$ cat src/rtl/sum_pkg.sv
// Shared constants and state encoding for the sequential binary-to-BCD converter.
package sum_pkg;

  localparam int DEF_BIN_W  = 11;
  localparam int DEF_DIGITS = 4;
  localparam int BCD_W      = 4;
  localparam logic [BCD_W-1:0] ADD3_TH = 4'd5;

  typedef enum logic [1:0] {
    IDLE  = 2'd0,
    SHIFT = 2'd1,
    DONE  = 2'd2
  } bcd_state_t;

endpackage

$ cat src/rtl/bin_to_bcd_seq_add3.sv
// Combinational double-dabble correction cell: digits of five or more get +3 before the shift.
module bcd_add3
  import sum_pkg::*;
(
  input  logic [BCD_W-1:0] in_i,
  output logic [BCD_W-1:0] out_o
);

  always_comb begin
    if (in_i >= ADD3_TH) begin
      out_o = in_i + 4'd3;
    end else begin
      out_o = in_i;
    end
  end

endmodule

$ cat src/rtl/bin_to_bcd_seq.sv
// Shift-and-add-3 binary-to-BCD converter, one input bit per clock behind a start/busy/done handshake.
// Optional macro LEADING_ZERO_BLANK_EN registers a leading-zero blanking mask alongside bcd_out.
module bin_to_bcd_seq
  import sum_pkg::*;
#(
  parameter int BIN_W  = DEF_BIN_W,
  parameter int DIGITS = DEF_DIGITS
)(
  input  logic                      clk,
  input  logic                      rst,
  input  logic                      start,
  input  logic [BIN_W-1:0]          bin_in,
  output logic                      busy,
  output logic                      done,
  output logic [BCD_W*DIGITS-1:0]   bcd_out,
  output logic                      overflow,
  output logic [DIGITS-1:0]         blank
);

  localparam int                BCD_TW   = BCD_W * DIGITS;
  localparam int                CNT_W    = $clog2(BIN_W + 1);
  localparam logic [CNT_W-1:0]  CNT_LOAD = CNT_W'(BIN_W);
  localparam logic [CNT_W-1:0]  CNT_ONE  = CNT_W'(1);

  bcd_state_t          state_q;
  logic [BIN_W-1:0]    shift_q, shift_d;
  logic [BCD_TW-1:0]   bcd_q, adj_d, bcd_d;
  logic [CNT_W-1:0]    cnt_q;
  logic                ovf_q, ovf_d;
  logic                busy_q, done_q, overflow_q;
  logic [BCD_TW-1:0]   bcd_out_q;

  for (genvar g = 0; g < DIGITS; g++) begin : g_add3
    bcd_add3 u_add3 (
      .in_i  (bcd_q[g*BCD_W +: BCD_W]),
      .out_o (adj_d[g*BCD_W +: BCD_W])
    );
  end

  // Bit leaving the top digit means the value no longer fits; it is folded into a sticky flag.
  assign bcd_d   = {adj_d[BCD_TW-2:0], shift_q[BIN_W-1]};
  assign shift_d = {shift_q[BIN_W-2:0], 1'b0};
  assign ovf_d   = ovf_q | adj_d[BCD_TW-1];

  always_ff @(posedge clk or negedge rst) begin
    if (!rst) begin
      state_q    <= IDLE;
      shift_q    <= '0;
      bcd_q      <= '0;
      cnt_q      <= '0;
      ovf_q      <= 1'b0;
      busy_q     <= 1'b0;
      done_q     <= 1'b0;
      overflow_q <= 1'b0;
      bcd_out_q  <= '0;
    end else begin
      done_q <= 1'b0;
      case (state_q)
        IDLE: begin
          if (start) begin
            shift_q <= bin_in;
            bcd_q   <= '0;
            ovf_q   <= 1'b0;
            cnt_q   <= CNT_LOAD;
            busy_q  <= 1'b1;
            state_q <= SHIFT;
          end
        end
        SHIFT: begin
          shift_q <= shift_d;
          bcd_q   <= bcd_d;
          ovf_q   <= ovf_d;
          cnt_q   <= cnt_q - CNT_ONE;
          if (cnt_q == CNT_ONE) begin
            bcd_out_q  <= bcd_d;
            overflow_q <= ovf_d;
            done_q     <= 1'b1;
            state_q    <= DONE;
          end
        end
        DONE: begin
          busy_q  <= 1'b0;
          state_q <= IDLE;
        end
        default: begin
          busy_q  <= 1'b0;
          state_q <= IDLE;
        end
      endcase
    end
  end

  assign busy     = busy_q;
  assign done     = done_q;
  assign bcd_out  = bcd_out_q;
  assign overflow = overflow_q;

`ifdef LEADING_ZERO_BLANK_EN
  logic [DIGITS-1:0] blank_q, blank_d;
  logic              zrun_s;

  // A digit is blanked only when it and every digit above it are zero; the units digit always shows.
  always_comb begin
    blank_d = '0;
    zrun_s  = 1'b1;
    for (int i = DIGITS - 1; i >= 1; i--) begin
      zrun_s     = zrun_s & (bcd_d[i*BCD_W +: BCD_W] == 4'd0);
      blank_d[i] = zrun_s;
    end
  end

  always_ff @(posedge clk or negedge rst) begin
    if (!rst) begin
      blank_q <= '0;
    end else if (state_q == SHIFT && cnt_q == CNT_ONE) begin
      blank_q <= blank_d;
    end else begin
      blank_q <= blank_q;
    end
  end

  assign blank = blank_q;
`else
  assign blank = '0;
`endif

endmodule

$ cat config.mk
export PLATFORM = ihp-sg13g2
export DESIGN_NAME = bin_to_bcd_seq
export DESIGN_NICKNAME = d
export VERILOG_FILES = /design/src/rtl/sum_pkg.sv /design/src/rtl/bin_to_bcd_seq_add3.sv /design/src/rtl/bin_to_bcd_seq.sv
export SDC_FILE = /design/constraint.sdc
export NUM_CORES = 1
export LEC_CHECK = 0
export BUFFER_PORTS_ARGS = -buffer_cell sg13g2_buf_2
export CAP_MARGIN = 20
export CORE_MARGIN = 24
export CORE_UTILIZATION = 55
export DETAILED_ROUTE_END_ITERATION = 10
export PLACE_DENSITY_LB_ADDON = 0.3
export SLEW_MARGIN = 10
export SYNTH_ARGS = -nofsm -noshare
export SYNTH_HDL_FRONTEND = slang
export SYNTH_HIERARCHICAL = 1
export SYNTH_SLANG_ARGS = --single-unit
$ cat constraint.sdc
create_clock -name clk -period 2.1 [get_ports clk]
set_clock_uncertainty 0.2 [all_clocks]
set_input_delay 0.42 -clock clk [delete_from_list [all_inputs] [get_ports clk]]
set_output_delay 0.42 -clock clk [all_outputs]
set_load 0.02 [all_outputs]
* After elaboration in Yosys (flattened, before gate mapping)
Index checks and enable logic that the tools add are counted.
W data, S select, Z words.
** Storage, ports and cells
- Bits in registers :: 53
- Bits of input ports :: 14
- Output and inout bits :: 23
- Word-level logic and storage cells :: 49
** Cells by class
- Add/subtract/negate cells :: 5
- $lt $le $gt $ge :: 4
- Eq/ne operators :: 4
- Multiplexer cells :: 19
- Bitwise logic cells :: 2
- Reduce and logical (&&, ||, !) cells :: 6
** Operator list (count)
- $pmux W16 S2 :: 1
- $pmux W11 S2 :: 1
- $mux W4 :: 5
- $add A4 B2 Y4 const B :: 4
- $ge A4 B3 Y1 const B :: 4
- $mux W16 :: 1
- $mux W11 :: 1
- $pmux W4 S2 :: 1
- $reduce_and A2 Y1 :: 4
- $eq A4 B1 Y1 const B :: 1
- $mux W1 :: 4
- $mux W2 :: 2
- $ne A2 B2 Y1 const B :: 2
- $pmux W1 S2 :: 2
- $pmux W2 S2 :: 1
- $sub A4 B1 Y4 const B :: 1
- $eq A2 B1 Y1 const B :: 1
- $logic_not A2 Y1 :: 1
- $reduce_bool A2 Y1 :: 1
- $not A1 Y1 :: 1
- $or A1 B1 Y1 :: 1

* Logic depth before layout (Yosys ltp)
Gate-level depths: netlist of the first run.
- Depth in word-level cells :: 4
- Mapped depth :: 7
- Mapped depth without buffers :: 4

* Cells and area by module
The synthesis of the first run kept the hierarchy.
** By module, submodules not included
- bin_to_bcd_seq :: instances 1, cells an instance 196, area an instance 3990.7 um2, sequential area each 2596.4 um2
- bcd_add3 :: instances 4, cells an instance 13, area an instance 143.3 um2, sequential area each 0.0 um2

* Worst setup path after synthesis of the first run
Ideal clock, no wire load.
- Kind :: input-to-reg
- From :: in start
- To :: reg cnt_q[1]
- Setup time :: 0.123 ns
- Arrival :: 0.838 ns
- Required time :: 1.777 ns
- Slack :: 0.939 ns
- Stages :: 4
- Buffers on the path :: 1
- Cell sequence :: o21ai_1 buf_1 a21o_1 o21ai_1
** Between the ends
- Longest elaborated chain between the ends :: 2
** Ends and longest elaborated chain
- start: declaration :: line bin_to_bcd_seq.sv:11 : input logic start,
- $ne A2 B2 Y1 (no line)
- $reduce_and A2 Y1 (no line)
- end signal: assignment :: line bin_to_bcd_seq.sv:73 : cnt_q <= cnt_q - CNT_ONE;
- end: declaration :: line bin_to_bcd_seq.sv:28 : logic [CNT_W-1:0] cnt_q;
No other way between the ends.
A chain may end at the register's enable or synchronous reset.

* Final worst setup path of the first run
- From :: reg state_q[0]
- To :: reg bcd_out_q[7] (netlist: bcd_out[7])
** Between the ends
- Longest elaborated chain between the ends :: 2
** Ends and longest elaborated chain
- start: declaration :: line bin_to_bcd_seq.sv:25 : bcd_state_t state_q;
- start signal: assignment :: line bin_to_bcd_seq.sv:47 : state_q <= IDLE;
- start signal: assignment :: line bin_to_bcd_seq.sv:66 : state_q <= SHIFT;
- start signal: assignment :: line bin_to_bcd_seq.sv:78 : state_q <= DONE;
- $eq A2 B1 Y1 :: line bin_to_bcd_seq.sv:58 : case (state_q)
- $reduce_and A2 Y1 (no line)
- end signal: assignment :: line bin_to_bcd_seq.sv:55 : bcd_out_q <= '0;
- end signal: assignment :: line bin_to_bcd_seq.sv:75 : bcd_out_q <= bcd_d;
- end: declaration :: line bin_to_bcd_seq.sv:31 : logic [BCD_TW-1:0] bcd_out_q;
No other way between the ends.

==> out/summary.md, run 1 <==
• 314 — net total in the final layout
• 248 — post-synthesis instance total
• 1.49 ns — clock period minus worst slack
• 693 nW/um^2 — Pwr per Cell Area
• 0 — number of tap cells inserted
• 11.6% — simple-gate portion of the synthesized area
• 234 um — Detail Route Metal4 WL
• shift_q[0]$_DFFE_PN0P_ — Hold Crit Endpoint
• sg13g2_dfrbpq_1 57%, sg13g2_mux2_1 8.0%, sg13g2_a22oi_1 7.1% — ranking of synthesized cells by area
• 7890 sq um — core outline area
• finished clean — result of the run
• 7 — worst-path fanout max
• 0.484 — routability congestion estimate from global placement
• 0 — number of pins with negative max-slew slack in the final report
• 53 — number of flip-flops and latches in the synthesized netlist
• 32 — buffers added on ports
• 7 — count of yosys warnings during synthesis
• 9.70% — share of cell area taken by muxes after synthesis
• 6.17 — ratio of routed vias to standard cells
• 53 — TritonCTS Sinks
• false — RSZ-0062 raised after global routing
• 0 ns — Setup Total Neg Slack
• 5.74 mm — post-detailed-placement half-perimeter wirelength
• sg13g2_dfrbpq_1 — most common cell after layout, fill and taps aside
• reg -> reg — Worst Setup Path Type
• shift_q[0]$_DFFE_PN0P_ — launch instance of the worst min-delay path
• 18.4 sq um — average footprint of a synthesized cell
• 0.00558 V — Worst IR Drop VDD
• 0 — Gates resized, CTS repair
• 0.361 ns — slew at the pin closest to its max-slew limit
• flop — Setup crit start kind
• 3 — H-tree depth reported by CTS
• 16.3% — fraction of layout cells with a size suffix above 1
• 0.61 ns — flop-to-flop setup slack
• state_q[0]$_DFFE_PN0P_ — beginning of the worst register-to-register path
• 2 — worst hold path depth
• 13.8% — compound-gate portion of the synthesized area
• 56.9% — post-synthesis sequential area ratio
• 23 — placement row count
• 0 — max-fanout violation count
• 2.02 ns — required time worst endpoint
• built — clock tree from TritonCTS
• 139 um — Horiz. Die Dim
• 0 — Finish-stage setup viols
• 85.6% — relative slew slack
• 0 — gr ovfl total
• 0.0933 ns — worst hold margin
• 2 — CTS Buffer Depth
• 402 — count of filler cells inserted in the layout
• 57.9% — effective utilization at floorplan
• 139 um — height of the chip
• 11.9 mm — first-pass GRT wire length
• 70.9% — final cycle utilization of the critical path
• 672 MHz — Achievable Freq
• 1871 — vias in the first global route
• 205 nW — Leakage
• 7.52 mm — wirelength, routed
• 4 — first-pass detailed-route iteration total
• 106 — violation count after the first detailed-routing iteration
• sg13g2_dfrbpq_1 — Primary FF master, synth
• 9 — pin count of the biggest net entering global routing
• 1856 — total via count in the routed design
• 4.09 mm — wl on Metal2
• sg13g2_buf_4 — library cell used as clock root buffer
• 25.0 um — Avg WL per Cell
• bcd_out[7]$_DFFE_PN0P_ — worst reg2reg endpoint
• 5 — depth of the most critical reg-to-reg path
• 3.18 mm — total length of routed Metal3 wires
• 0.23 ns — insertion delay of the later-clocked pin in the worst-skew pair
• 5.48% — GRT Overall Usage
• 56.9% — top-area cell type share of the netlist area
• 0.05 ns — clock slew seen by the registers of the worst setup and hold paths
• 9 — number of buffers added by the clock tree synthesis step
• 0 — number of setup buffers added after CTS
• 0 — number of antenna violations at the first check in global routing
• 0 — remaining antenna violation count
• 23 — Netlist cell types
• 0 — reported max-cap violation count
• flop — CP endpoint kind
• compound AO/OA/AOI/OAI gates — main combinational cell family by area after synthesis
• sg13g2_dfrbpq_1 — cell accounting for the most synthesized area
• 1.59% — area share of xor/xnor cells in the synthesized design
• 19400 sq um — Die ar.
• reg -> reg — kind of path behind the tightest hold check
• 0 — total count of hold-check failures in the final report
• 0 — hold-fix buffer count after cts
• 0 — ANT cells
• 53 x sg13g2_dfrbpq_1, 32 x sg13g2_buf_2, 30 x sg13g2_a22oi_1 — top library cells by usage in the layout, fill and taps aside
• 37 — number of placed I/O pins
• 0 — residual DRC count
• 10.3% — layout-stage area growth over the synthesis result
• 4570 sq um — total standard cell area after synthesis
• 1.40 ns — data arrival time of the worst path
## worst max-delay path: stages, from the launching register on
cell and delay [ns]:
sg13g2_dfrbpq_1 0.24, sg13g2_nor2b_1 0.20, sg13g2_nand3_1 0.16, sg13g2_buf_1 0.21, sg13g2_buf_1 0.20, sg13g2_mux2_1 0.17
## final cells by class
cell class                 instances  area [sq um]  area share (%)
inverter                          25           136            2.70
sequential                        53          2600            51.6
clock buffer                       9           131            2.59
multi-input combinational        153          1680            33.3
clock inverter                     3          16.3           0.324
tie                                4          29.0           0.577
timing repair buffer              54           450            8.94
## cell families (layout without fill, tap and decap cells)
family | Yosys count | after routing
buffers and inverters | 41 | 91
AND/OR/NAND/NOR | 63 | 63
other | 1 | 4
multiplexers | 24 | 24
AO/OA/AOI/OAI | 61 | 61
flip-flops | 53 | 53
XOR/XNOR | 5 | 5
## routing by layer
| metal | GRT usage [%] | part of all wire (%) | vias to the layer above |
|---|---|---|---|
| Metal1 | - | - | 980 |
| Metal2 | 14.8 | 54 | 827 |
| Metal3 | 7.91 | 42 | 46 |
| Metal4 | 0 | 3.1 | 3 |
| Metal5 | 0 | 0.19 | - |
## registers in the layout (all words and copies together), names as in the netlist
name      count
bcd_out      16
bcd_q        16
shift_q      11
cnt_q         4
state_q       2
busy          1
done          1
overflow      1
ovf_q         1
## where the power goes
part / switching, mW / internal (mW) / total [mW]
logic: 0.520 / 0.495 / 1.01
registers: 0.205 / 1.90 / 2.11
clock network: 0.206 / 0.162 / 0.369
total: 0.931 / 2.56 / 3.49
## synth_stat cells (5+ instances only)
| cell type | instances |
|---|---|
| sg13g2_xnor2_1 | 5 |
| sg13g2_buf_1 | 12 |
| sg13g2_dfrbpq_1 | 53 |
| sg13g2_a21o_1 | 6 |
| sg13g2_a22oi_1 | 30 |
| sg13g2_o21ai_1 | 21 |
| sg13g2_nand2b_1 | 5 |
| sg13g2_nor2_1 | 14 |
| sg13g2_mux2_1 | 20 |
| sg13g2_nor2b_1 | 20 |
| sg13g2_inv_1 | 25 |
| sg13g2_nand2_1 | 14 |
## metrics by stage
| stage | instances | utilization [%] | total power [mW] | worst slack [ns] | area (sq um) |
|---|---|---|---|---|---|
| 2_1_floorplan | 251 | - | 2.84 | 0.939 | 4590 |
| 3_3_place_gp | 289 | 62.0 | 3.10 | 0.587 | 4890 |
| 3_5_place_dp | 289 | 62.0 | 3.15 | 0.572 | 4890 |
| 4_1_cts | 301 | 63.8 | 3.51 | 0.600 | 5030 |
| 5_1_grt | 301 | 63.8 | 3.68 | 0.501 | 5030 |
| 6_report | 301 | 63.8 | 3.49 | 0.612 | 5030 |
## worst max-delay path by stage
stage,from,end,slack (ns),cells past startpoint
after CTS,state_q[0]$_DFFE_PN0P_,bcd_out[7]$_DFFE_PN0P_,0.60,5
after floorplan,start,cnt_q[1]$_DFFE_PN0P_,0.94,4
after global routing,state_q[0]$_DFFE_PN0P_,bcd_out[7]$_DFFE_PN0P_,0.50,5
after global placement,start,bcd_q[12]$_DFFE_PN0P_,0.59,5
final,state_q[0]$_DFFE_PN0P_,bcd_out[7]$_DFFE_PN0P_,0.61,5
after detailed placement,start,bcd_q[8]$_DFFE_PN0P_,0.57,5
No activity file was read; power rests on OpenSTA's default activity.
==> run 2, diff against run 1 <==
--- a/config.mk
+++ b/config.mk
@@ -5,6 +5,7 @@
 export SDC_FILE = /design/constraint.sdc
 export NUM_CORES = 1
 export LEC_CHECK = 0
+export ABC_AREA = 1
 export BUFFER_PORTS_ARGS = -buffer_cell sg13g2_buf_2
 export CAP_MARGIN = 20
 export CORE_MARGIN = 24
==> constraint.sdc (replaced) <==
create_clock -name clk -period 1.5 [get_ports clk]
set_clock_uncertainty 0.2 [all_clocks]
set_input_delay 0.3 -clock clk [delete_from_list [all_inputs] [get_ports clk]]
set_output_delay 0.3 -clock clk [all_outputs]
set_load 0.02 [all_outputs]
==> out/summary.md, run 2 <==
• finished clean — result of the run, unchanged
• 19500 sq um — Die ar., was 19400 sq um
• 0 — residual DRC count, unchanged
• 0 — remaining antenna violation count, unchanged
• 0.222 ns — slew at the pin closest to its max-slew limit, was 0.361 ns
• 412 — count of filler cells inserted in the layout, was 402
• 56.3% — post-synthesis sequential area ratio, was 56.9%
• 5.34% — GRT Overall Usage, was 5.48%
• 37 — number of placed I/O pins, unchanged
• bcd_q[2]$_DFFE_PN0P_ — worst reg2reg endpoint, was bcd_out[7]$_DFFE_PN0P_
• bcd_q[2]$_DFFE_PN0P_ — capturing element of the worst setup path, was bcd_out[7]$_DFFE_PN0P_
• 53 — number of flip-flops and latches in the synthesized netlist, unchanged
• 0.205 ns — post-place setup slack, was 0.572 ns
• 9 — number of buffers added by the clock tree synthesis step, unchanged
• 962 nW/um^2 — Pwr per Cell Area, was 693 nW/um^2
• 2003 — total via count in the routed design, was 1856
• sg13g2_nand2_1 — dominant cell by count in the synthesized netlist, was sg13g2_dfrbpq_1
• 0.503 — routability congestion estimate from global placement, was 0.484
• sg13g2_nand2_1 — most common cell after layout, fill and taps aside, was sg13g2_dfrbpq_1
• 1.21 ns — data arrival time of the worst path, was 1.40 ns
• 4 — buffer and inverter count on the worst path, was 2
• 15.3 sq um — average footprint of a synthesized cell, was 18.4 sq um
• 0.05 ns — clock slew seen by the registers of the worst setup and hold paths, about the same
• 0 — ANT cells, unchanged
• 0 — number of tap cells inserted, unchanged
• 0.00608 V — Worst IR Drop VDD, was 0.00558 V
• 0 ns — Setup Total Neg Slack, unchanged
• in -> reg — kind of path behind the tightest hold check, was reg -> reg
• 0 — number of setup buffers added after CTS, unchanged
• 756 MHz — Achievable Freq, was 672 MHz
• 5.01 mW — Total Power, was 3.49 mW
• 4 — first-pass detailed-route iteration total, unchanged
• 102 x sg13g2_nand2_1, 53 x sg13g2_dfrbpq_1, 38 x sg13g2_buf_2 — top library cells by usage in the layout, fill and taps aside, was 53 x sg13g2_dfrbpq_1, 32 x sg13g2_buf_2, 30 x sg13g2_a22oi_1
• 12.8% — layout-stage area growth over the synthesis result, was 10.3%
• 5.49 — ratio of routed vias to standard cells, was 6.17
• state_q[1]$_DFFE_PN0P_ — startpoint of the worst setup timing path, was state_q[0]$_DFFE_PN0P_
• 65.7% — post-layout util, was 63.8%
• 0 — Finish-stage setup viols, unchanged
• 140 um — Horiz. Die Dim, was 139 um
• 302 — post-synthesis instance total, was 248
• flop — Setup crit start kind, unchanged
• 7 — count of yosys warnings during synthesis, unchanged
• 0 — total count of hold-check failures in the final report, unchanged
• 0 — max-fanout violation count, unchanged
• 0.23 ns — insertion delay of the later-clocked pin in the worst-skew pair, about the same
• 58.2% — effective utilization at floorplan, was 57.9%
• 195 nW — Leakage, was 205 nW
• 5.74 mm — post-detailed-placement half-perimeter wirelength, about the same
• 2 — CTS Buffer Depth, unchanged
• 7 — Critical Path Stages, was 5
• 353 — Cell Count Post-Placement, was 289
• 7.31 mm — wirelength, routed, was 7.52 mm
• 12.0 mm — first-pass GRT wire length, was 11.9 mm
• 0.18 ns — flop-to-flop setup slack, was 0.61 ns
• 8 — worst-path fanout max, was 7
• reg -> reg — Worst Setup Path Type, unchanged
• 7 — depth of the most critical reg-to-reg path, was 5
• sg13g2_dfrbpq_1 — Slowest-stage cell, CP, unchanged
• inv_1 > nand2_1 > inv_1 > buf_1 > buf_1 > nand2_1 > o21ai_1 — chain of cells forming the critical path, was nor2b_1 > nand3_1 > buf_1 > buf_1 > mux2_1
• 0 — number of antenna violations at the first check in global routing, unchanged
• flop — CP endpoint kind, unchanged
• 0.18 ns — Max stage delay on crit path, was 0.24 ns
• bin_in[0] — launch instance of the worst min-delay path, was shift_q[0]$_DFFE_PN0P_
• sg13g2_dfrbpq_1 — cell accounting for the most synthesized area, unchanged
• built — clock tree from TritonCTS, unchanged
• 0 — number of pins with negative max-slew slack in the final report, unchanged
• 104 — violation count after the first detailed-routing iteration, was 106
• 1.39 ns — required time worst endpoint, was 2.02 ns
• Metal4 — top routing layer in use, was Metal5
• 102 x sg13g2_nand2_1, 53 x sg13g2_dfrbpq_1, 33 x sg13g2_nand3_1 — commonest cells in the synthesized netlist, was 53 x sg13g2_dfrbpq_1, 30 x sg13g2_a22oi_1, 25 x sg13g2_inv_1
• 2070 — vias in the first global route, was 1871
• state_q[1]$_DFFE_PN0P_ — beginning of the worst register-to-register path, was state_q[0]$_DFFE_PN0P_
• 0 — hold-fix buffer count after cts, unchanged
• 7930 sq um — core outline area, was 7890 sq um
• 20 — Netlist cell types, was 23
• 0 — gr ovfl total, unchanged
• 90 um — Detail Route Metal4 WL, was 234 um
• 140 um — height of the chip, was 139 um
• sg13g2_buf_4 — library cell used as clock root buffer, unchanged
• 53 — TritonCTS Sinks, unchanged
• 9 — pin count of the biggest net entering global routing, unchanged
• sg13g2_dfrbpq_1 — Primary FF master, synth, unchanged
• 378 — net total in the final layout, was 314
• 3.31 mm — total length of routed Metal3 wires, was 3.18 mm
• 19.7% — fraction of layout cells with a size suffix above 1, was 16.3%
• sg13g2_dfrbpq_1 56%, sg13g2_nand2_1 16%, sg13g2_nand3_1 6.5% — ranking of synthesized cells by area, was sg13g2_dfrbpq_1 57%, sg13g2_mux2_1 8.0%, sg13g2_a22oi_1 7.1%
• 4620 sq um — total standard cell area after synthesis, was 4570 sq um
• 23 — placement row count, unchanged
• 3.91 mm — wl on Metal2, was 4.09 mm
• 20.0 um — Avg WL per Cell, was 25.0 um
• 56.3% — top-area cell type share of the netlist area, was 56.9%
• buffers and inverters — cell family contributing the most delay on the critical path, unchanged
• 88.2% — final cycle utilization of the critical path, was 70.9%
• 0 — reported max-cap violation count, unchanged
• 32 — buffers added on ports, unchanged
• 91.1% — relative slew slack, was 85.6%
• 1.32 ns — clock period minus worst slack, was 1.49 ns
• 365 — non-filler instance count after layout, was 301
• 3 — H-tree depth reported by CTS, unchanged
• 0 — Gates resized, CTS repair, unchanged
• false — RSZ-0062 raised after global routing, unchanged
• 0.176 ns — slack of the critical path, was 0.612 ns
==> run 2: changes by cell type in the layout (fill, tap and decap cells not counted), sizes merged, moves of 2 or more <==
cell	delta
inv	+15
a22oi	-30
a21oi	+2
nand2	+101
nor2	-13
nand3	+32
buf	+8
mux2	-24
nand2b	-4
or2	-6
xnor2	+3
a21o	-5
nor2b	-16
==> run 2: power by group <==
part	internal (mW)	total, mW	switching, mW
clock network	0.228	0.528	0.300
logic	0.588	1.52	0.932
registers	2.73	2.96	0.235
==> run 2: worst min-delay path by stage <==
stage	end	slack, ns	cells past startpoint
after floorplan	shift_q[0]$_DFFE_PN0P_	0.08	2
after global placement	bcd_out[7]$_DFFE_PN0P_	0.07	2
after detailed placement	bcd_out[15]$_DFFE_PN0P_	0.08	2
after CTS	shift_q[0]$_DFFE_PN0P_	0.05	3
after global routing	shift_q[0]$_DFFE_PN0P_	0.03	3
final	shift_q[0]$_DFFE_PN0P_	0.05	3
==> run 2: worst register-to-register path, stage by stage, from the launching register on <==
cell and delay (ns):
sg13g2_dfrbpq_1 0.18, sg13g2_inv_1 0.05, sg13g2_nand2_1 0.12, sg13g2_inv_1 0.17, sg13g2_buf_1 0.14, sg13g2_buf_1 0.16
sg13g2_nand2_1 0.10, sg13g2_o21ai_1 0.06
==> run 2: stage by stage <==
step | instance area (sq um) | hold slack [ns]
after global routing | 5210 | 0.0336
final | 5210 | 0.0492
after floorplan | 4640 | 0.0765
after global placement | 5060 | 0.0744
after CTS | 5210 | 0.0460
after detailed placement | 5060 | 0.0774
==> run 2: logic make-up (layout without fill, tap and decap cells) <==
logic type	Yosys count	count (layout)	share of synthesized area (%)
compound gates	29	29	5.78
xor+xnor	8	8	2.52
buf+inv	54	114	7.82
flops	53	53	56.3
other cells	1	4	0.157
simple gates	157	157	27.5
==> run 2: area by class of cell <==
type / count / area [sq um] / area share [%]
clock buffer: 9 / 131 / 2.51
tie: 4 / 29.0 / 0.558
sequential: 53 / 2600 / 49.9
inverter: 40 / 249 / 4.78
clock inverter: 3 / 16.3 / 0.314
multi-input combinational: 194 / 1650 / 31.7
timing repair buffer: 62 / 533 / 10.2
==> run 2: layer usage <==
layer	vias to the layer above	global-route usage [%]
Metal1	1096	-
Metal2	879	13.3
Metal3	28	8.59
Metal4	0	0
Metal5	-	0
